`src/rtl/pc_bp_btb_ras.sv`:
```
// Fetch PC unit: tagged BTB with per-entry saturating counters and entry types,
// plus a circular speculative return address stack. Lookup is combinational from pc.
module pc_bp_btb_ras #(
  parameter int W = 32,
  parameter int IDX_W = 6,
  parameter int TAG_W = 8,
  parameter int CNT_BITS = 2,
  parameter int RAS_DEPTH_W = 3,
  parameter logic [W-1:0] RESET_ADDR = '0
) (
  input  logic         clk,
  input  logic         rst,
  input  logic         stall,
  input  logic         flush,
  input  logic [W-1:0] flush_addr,
  input  logic         upd_valid,
  input  logic [W-1:0] upd_pc,
  input  logic         upd_taken,
  input  logic [W-1:0] upd_target,
  input  logic [1:0]   upd_type,
  output logic [W-1:0] pc,
  output logic         pred_hit,
  output logic         pred_taken,
  output logic [W-1:0] pred_addr,
  output logic [1:0]   pred_type
);

  localparam int DEPTH = 1 << IDX_W;
  localparam int RAS_N = 1 << RAS_DEPTH_W;
  localparam logic [CNT_BITS-1:0] CNT_WNT = CNT_BITS'((1 << (CNT_BITS - 1)) - 1);
  localparam logic [CNT_BITS-1:0] CNT_WT  = CNT_BITS'(1 << (CNT_BITS - 1));
  localparam logic [RAS_DEPTH_W:0] RAS_FULL = (RAS_DEPTH_W + 1)'(RAS_N);
  localparam logic [1:0] T_BR   = 2'b00;
  localparam logic [1:0] T_CALL = 2'b10;
  localparam logic [1:0] T_RET  = 2'b11;

  function automatic logic [CNT_BITS-1:0] sat_inc(input logic [CNT_BITS-1:0] c);
    return (c == '1) ? c : c + 1'b1;
  endfunction

  function automatic logic [CNT_BITS-1:0] sat_dec(input logic [CNT_BITS-1:0] c);
    return (c == '0) ? c : c - 1'b1;
  endfunction

  logic                vld_mem [DEPTH];
  logic [TAG_W-1:0]    tag_mem [DEPTH];
  logic [W-1:0]        tgt_mem [DEPTH];
  logic [1:0]          typ_mem [DEPTH];
  logic [CNT_BITS-1:0] cnt_mem [DEPTH];

  logic [W-1:0]           ras_mem [RAS_N];
  logic [RAS_DEPTH_W-1:0] ras_ptr;
  logic [RAS_DEPTH_W-1:0] ras_top_ptr;
  logic [RAS_DEPTH_W:0]   ras_cnt;

  logic [IDX_W-1:0] idx;
  logic [TAG_W-1:0] tag;
  logic [W-1:0]     pc_inc;
  logic [W-1:0]     ras_top;
  logic             hit;
  logic             ras_nonempty;
  logic             advance;
  logic             push;
  logic             pop;

  logic [IDX_W-1:0] upd_idx;
  logic [TAG_W-1:0] upd_tag;
  logic             upd_match;

  // Address bits outside index/tag are intentionally ignored by the tables.
  logic unused_bits;
  assign unused_bits = ^{pc, upd_pc};

  assign idx          = pc[IDX_W+1:2];
  assign tag          = pc[IDX_W+TAG_W+1:IDX_W+2];
  assign pc_inc       = pc + W'(4);
  assign ras_top_ptr  = ras_ptr - 1'b1;
  assign ras_top      = ras_mem[ras_top_ptr];
  assign ras_nonempty = (ras_cnt != '0);
  assign hit          = vld_mem[idx] && (tag_mem[idx] == tag);

  always_comb begin
    pred_hit   = hit;
    pred_type  = hit ? typ_mem[idx] : T_BR;
    pred_taken = hit && ((typ_mem[idx] != T_BR) || cnt_mem[idx][CNT_BITS-1]);
    pred_addr  = pc_inc;
    if (pred_taken) begin
      if (typ_mem[idx] == T_RET && ras_nonempty) pred_addr = ras_top;
      else                                        pred_addr = tgt_mem[idx];
    end
  end

  // Speculative RAS moves only when fetch really advances along the prediction.
  assign advance = !rst && !flush && !stall;
  assign push    = advance && pred_taken && (pred_type == T_CALL);
  assign pop     = advance && pred_taken && (pred_type == T_RET) && ras_nonempty;

  always_ff @(posedge clk) begin
    if (rst) begin
      pc      <= RESET_ADDR;
      ras_ptr <= '0;
      ras_cnt <= '0;
    end else begin
      if (flush)       pc <= flush_addr;
      else if (!stall) pc <= pred_addr;
      if (push) begin
        ras_ptr <= ras_ptr + 1'b1;
        if (ras_cnt != RAS_FULL) ras_cnt <= ras_cnt + 1'b1;
      end else if (pop) begin
        ras_ptr <= ras_top_ptr;
        ras_cnt <= ras_cnt - 1'b1;
      end
    end
  end

  always_ff @(posedge clk) begin
    if (push) ras_mem[ras_ptr] <= pc_inc;
  end

  assign upd_idx   = upd_pc[IDX_W+1:2];
  assign upd_tag   = upd_pc[IDX_W+TAG_W+1:IDX_W+2];
  assign upd_match = vld_mem[upd_idx] && (tag_mem[upd_idx] == upd_tag);

  // A taken branch that allocates starts weakly taken instead of incrementing a stale count.
  always_ff @(posedge clk) begin
    if (rst) begin
      for (int i = 0; i < DEPTH; i++) begin
        vld_mem[i] <= 1'b0;
        cnt_mem[i] <= CNT_WNT;
      end
    end else if (upd_valid) begin
      if (upd_taken) vld_mem[upd_idx] <= 1'b1;
      if (upd_type == T_BR) begin
        if (upd_taken)      cnt_mem[upd_idx] <= upd_match ? sat_inc(cnt_mem[upd_idx]) : CNT_WT;
        else if (upd_match) cnt_mem[upd_idx] <= sat_dec(cnt_mem[upd_idx]);
      end
    end
  end

  always_ff @(posedge clk) begin
    if (upd_valid && upd_taken) begin
      tag_mem[upd_idx] <= upd_tag;
      tgt_mem[upd_idx] <= upd_target;
      typ_mem[upd_idx] <= upd_type;
    end
  end

endmodule

```
`config.mk`:
```
export PLATFORM = asap7
export DESIGN_NAME = pc_bp_btb_ras
export DESIGN_NICKNAME = d
export VERILOG_FILES = /design/src/rtl/pc_bp_btb_ras.sv
export SDC_FILE = /design/constraint.sdc
export NUM_CORES = 2
export LEC_CHECK = 0
export ABC_AREA = 1
export BUFFER_PORTS_ARGS = -buffer_cell BUFx3_ASAP7_75t_R
export CAP_MARGIN = 20
export CORE_ASPECT_RATIO = 1.25
export CORE_MARGIN = 1.2
export CORE_UTILIZATION = 55
export CORNER = WC
export DETAILED_ROUTE_END_ITERATION = 10
export PLACE_DENSITY = 0.73
export SKIP_LAST_GASP = 1
export SYNTH_ARGS = -nofsm -noshare
export SYNTH_HDL_FRONTEND = slang
export SYNTH_SLANG_ARGS = --single-unit
```
`constraint.sdc`:
```
# times in ps, capacitances in fF
create_clock -name clk -period 1070 [get_ports clk]
set_input_delay 107 -clock clk [delete_from_list [all_inputs] [get_ports clk]]
set_output_delay 107 -clock clk [all_outputs]
set_load 5 [all_outputs]
```
# Yosys cells after proc, flatten, opt, wreduce, memory -nomap -nowiden
# Memories as Yosys holds them, arrays and structs flattened. A register that Yosys moved wholly into a read port is not among the register bits.
# Index checks and enable logic that the tools add are counted.
[op_classes]
mux = 50
addsub = 7
reduce_logical = 23
eq_ne = 9
n_bitwise = 1
[ops]
columns = ["cell", "n"]
rows = [
  ["two-way mux 32 bit", 4],
  ["two-way mux 6 bit", 12],
  ["adder 32 x 3 -> 32 bit (second input constant)", 1],
  ["two-way mux 1 bit", 23],
  ["equality test 8 bit", 2],
  ["two-way mux 2 bit", 6],
  ["two-way mux 4 bit", 3],
  ["logical AND 1 bit", 11],
  ["equality test 2 bit (second input constant)", 4],
  ["two-way mux 3 bit", 2],
  ["adder 4 x 1 -> 4 bit (second input constant)", 1],
  ["zero test 2 bit", 2],
  ["inequality test 2 x 1 -> 1 bit (second input constant)", 2],
  ["inequality test 4 bit (second input constant)", 1],
  ["nonzero test 2 bit", 2],
  ["nonzero test 4 bit", 1],
  ["subtractor 4 x 1 -> 4 bit (second input constant)", 1],
  ["adder 3 x 1 -> 3 bit (second input constant)", 1],
  ["zero test 1 bit", 3],
  ["subtractor 3 x 1 -> 3 bit (second input constant)", 1],
  ["adder 2 x 1 -> 2 bit (second input constant)", 1],
  ["AND reduction 2 bit", 1],
  ["OR reduction 2 bit", 1],
  ["subtractor 2 x 1 -> 2 bit (second input constant)", 1],
  ["3 further kinds", 3],
]
[totals]
reg_bits = 39
out_inout_bits = 68
ramBits = 3136
mem_count = 6
wordCells = 99
[mem_list]
columns = ["memory", "words", "word_bits", "read_ports", "rd_clocked_by_memory_dff", "wr", "line", "text"]
rows = [
  ["tgt_mem", 64, 32, 1, 1, 1, "47", "logic [W-1:0] tgt_mem [DEPTH];"],
  ["tag_mem", 64, 8, 2, 1, 1, "46", "logic [TAG_W-1:0] tag_mem [DEPTH];"],
  ["ras_mem", 8, 32, 1, 0, 1, "51", "logic [W-1:0] ras_mem [RAS_N];"],
  ["cnt_mem", 64, 2, 2, 1, 64, "49", "logic [CNT_BITS-1:0] cnt_mem [DEPTH];"],
  ["typ_mem", 64, 2, 1, 1, 1, "48", "logic [1:0] typ_mem [DEPTH];"],
  ["vld_mem", 64, 1, 2, 1, 64, "45", "logic vld_mem [DEPTH];"],
]

# Longest topological paths before layout
# An unclocked memory read counts as a cell.
[logic_depth]
ltp_word = 12
mapped_depth = 24
mapped_depth_nobuf = 21

# Worst setup path before layout
# OpenSTA, ideal clock, no wires.
[synth_path]
path_kind = "register to output"
from = "reg with a tool-made name"
to = "out pred_addr[25]"
path_slack_ps = 175.7
required_time_ps = 963.0
arrival_ps = 787.3
path_buffers = 9
stages_incl_launch_ff = 18
path_cell_list = "DFFHQNx1 -> BUFx12f -> BUFx6f -> BUFx4f -> BUFx3 -> BUFx3 -> BUFx2 -> BUFx2 -> BUFx2 -> BUFx2 -> AO21x1 -> AO21x1 -> AOI21x1 -> OR3x1 -> AND2x2 -> AO32x1 -> OA211x2 -> AO21x1"
[synth_lines]
columns = ["item", "line", "text"]
rows = [
  ["end, declared", "24", "output logic [W-1:0] pred_addr,"],
]

==> impl_metrics.json <==
{
  "status": "finished, violations left",
  "violations": "slew limit, setup timing",
  "grt_usage_pct": 16.5,
  "ys_ff_latch": 3181,
  "areaGrowthSynthToFinish_pct": 4.10,
  "final_cell_count_no_fill": 19300,
  "cap_violations": 0,
  "drive_gt1_share_pct": 12.2,
  "rsz0062_at_grt": "yes",
  "final_util_pct": 57.5,
  "syn-num-nets": 19000,
  "syn_inst": 18900,
  "synth.area.top_cells": "DFFHQNx1, AO21x1, NOR2x1",
  "synthArstFlopShare_pct": 0,
  "yosysMostFrequentCell": "AO21x1",
  "drt-total-wl_microns": 65700,
  "drt-pass1-iter-count": 6,
  "num-fill-cells": 21600,
  "hold_path_startpoint": "upd_target[19]",
  "grt_use_m4_pct": 4.49,
  "numPortBuffers": 153,
  "grt_pass1_wl_microns": 92300,
  "clkTransAtPathRegs_ps": 23,
  "rr_endpoint": "ras_mem[0][12]$_DFFE_PP_",
  "drc": 0,
  "m3_usage_pct": 34.9,
  "synthTopCellsByCount": "AO21x1, NOR2x1, DFFHQNx1, BUFx2, NAND2x1",
  "holdCritPathClass": "primary input to flop",
  "layout_setup_ws_ps": -98.5,
  "p_leak_nw": 29600,
  "worstSetupPathType": "flop to output pin",
  "power_density_mw_per_mm2": 3110,
  "critPathLaunchType": "flop",
  "required_ps": 963,
  "synth_top_flop_cell": "DFFHQNx1",
  "drv_slew": 11,
  "ff2ff_path_depth": 27,
  "peakVddDrop_v": 0.00190,
  "grt_pass1_vias": 145000,
  "worst_pin_slew_ps": 323,
  "antenna_cells": 0,
  "wire_per_inst_microns": 3.41,
  "ios": 172,
  "fin_nets": 18400,
  "viasPerCell": 8.84,
  "hold_viol_final": 0,
  "worstPathArrival_ps": 1062,
  "num_vias": 170000,
  "die-area_sq_mm": 0.00456,
  "slew_headroom_pct": -0.904,
  "yosysTopAreaCellShare_pct": 39.8,
  "grt_busiest_layer": "M2",
  "die_w_microns": 60.7,
  "fin_crit_sh_pct": 109,
  "grt_overflow_total": 0,
  "fin_crit_ps": 1169,
  "timing.fmax_ghz": 0.856,
  "ys_types": 44,
  "drt_iter0_drc": 3947,
  "register_area_sq_um": 928,
  "end_kind": "output pin",
  "use_m2_pct": 37.1,
  "multiInputGateArea_sq_mm": 0.00123,
  "path_max_fanout": 66,
  "yosysWarnings": 1,
  "start_util_pct": 55.2,
  "synth.avg_cell_area_sq_um": 0.123,
  "clock_skew_ps": 21.4,
  "p_total_mw": 7.54,
  "insertion_delay_ps": 178,
  "cts.sinks": 3181,
  "cts_root_buffer": "BUFx16f",
  "max-clock-path-buffers": 4,
  "core-area_sq_mm": 0.00423,
  "htree_levels": 4,
  "cts_tree": "done",
  "routabilityCongestion": 0.617,
  "setup_viol": 49,
  "dieHeight_microns": 75.2,
  "yosysSeqAreaShare_pct": 39.8,
  "synth_top_area_cell": "DFFHQNx1",
  "grt_max_degree": 89,
  "ant_nets": 0,
  "cp-endpoint": "pred_addr[9]",
  "hpwl_microns": 40300,
  "synthesis.area_sq_mm": 0.00233,
  "dp_cells": 18700,
  "rrSetupSlack_ps": -5,
  "numCtsBuffers": 172,
  "num_rows": 269
}
==> critical path, stage by stage (launching register included) <==
cell and delay, ps:
DFFHQNx3 103, BUFx12f 43, CKINVDCx8 30, BUFx3 42, BUFx8 60, BUFx16f 69
AO21x1 51, AO21x1 35, AO21x1 39, AO21x1 35, OA211x2 56, OR3x1 84
AOI21x1 32, AO21x1 32, AO21x1 47, BUFx3 47
==> worst min path at each step <==
stage / to / slack [ps] / depth (start not counted)
after floorplan: cnt_mem[12][0]$_SDFFCE_PN1P_ / 74 / 1
after global placement: cnt_mem[61][1]$_SDFFCE_PN0P_ / 76 / 1
after detailed placement: cnt_mem[19][1]$_SDFFCE_PN0P_ / 77 / 1
after CTS: tgt_mem[58][19]$_DFFE_PP_ / 0.05 / 3
after global routing: pc[13]$_SDFFE_PP0P_ / 17 / 5
final: tgt_mem[26][19]$_DFFE_PP_ / 33 / 3
==> cells in the final DEF, fill, tap and decap left out, types with 12 or more instances in the layout <==
master    count
BUFx5       124
BUFx10       43
OA22x2       70
OR3x1       115
BUFx12f      47
OAI21x1     505
NAND2x1    1048
AND4x1       82
BUFx6f      154
DFFHQNx1   3175
BUFx2       469
BUFx4f       60
XOR2x2       34
NAND3x1     203
BUFx3       272
NOR2x2       18
AOI21x1     841
AO22x1       71
INVx2        12
OA211x2      53
NAND2x2      28
OAI22x1      50
AO21x1     5518
BUFx24      172
AND3x1      183
AOI22x1      61
AND2x2      174
OA21x2      406
INVx3        22
OR4x1       177
INVx1       842
NOR2x1     3283
BUFx16f      23
AOI211x1     18
==> state kept, by name, summed over array words and instances, names as in the netlist, named ones only <==
| signal | count |
|---|---|
| tgt_mem | 2048 |
| tag_mem | 512 |
| ras_mem | 256 |
| cnt_mem | 128 |
| typ_mem | 128 |
| vld_mem | 64 |
| pc | 32 |
| ras_cnt | 4 |
| ras_ptr | 3 |
==> where the power goes <==
part	internal, mW	switching (mW)	total, mW
sequential	3.31	0.238	3.56
clock	1.52	0.997	2.52
combinational	0.750	0.700	1.47
total	5.58	1.93	7.54
==> through the flow <==
| stage | worst slack [ps] | setup TNS [ps] | instance area (sq um) | hold WS [ps] |
|---|---|---|---|---|
| 2_1_floorplan | 176 | 0 | 2330 | 74.3 |
| 3_3_place_gp | 1.34 | 0 | 2300 | 76.2 |
| 3_5_place_dp | -2.64 | -6.58 | 2300 | 76.8 |
| 4_1_cts | -105 | -2857 | 2420 | 0.0465 |
| 5_1_grt | -112 | -3523 | 2430 | 16.9 |
| 6_report | -98.5 | -2684 | 2430 | 33.2 |
==> final cells by class <==
class,instances,share of cell area (%)
inverters,868,1.63
repair inverters,4,0.0276
clock buffers,277,3.81
repair buffers,1096,4.70
flip-flops and latches,3181,38.2
clock inverters,32,0.164
multi-input cells,13000,50.5
well taps,809,0.971
==> per-layer routing <==
metal  vias to the layer above  wire [microns]
M1                       62000               -
M2                       94400           21500
M3                       12800           32400
M4                        1066            9530
M5                          19            2190
M6                          10              32
M7                           -              55
==> cell families (layout without fill, tap and decap cells) <==
family	count (synthesis)	count (layout)	share of synthesized area, %
flip-flops	3181	3181	39.8
buffers and inverters	2736	2277	7.77
XOR/XNOR	36	36	0.247
AND/OR/NAND/NOR	5343	5343	21.0
adder cells (fa/ha/maj)	1	1	0.00875
AO/OA/AOI/OAI	7615	7615	31.3
==> timing repair <==
action,4_1_cts,5_1_grt
cloned,13,12
endpoints found under the hold margin,887,0
setup buffers,49,33
endpoints found under the setup margin,57,129
gates resized for setup,245,116
hold buffers,150,0
pin swaps,40,41
(Power assumes the default switching activity.)
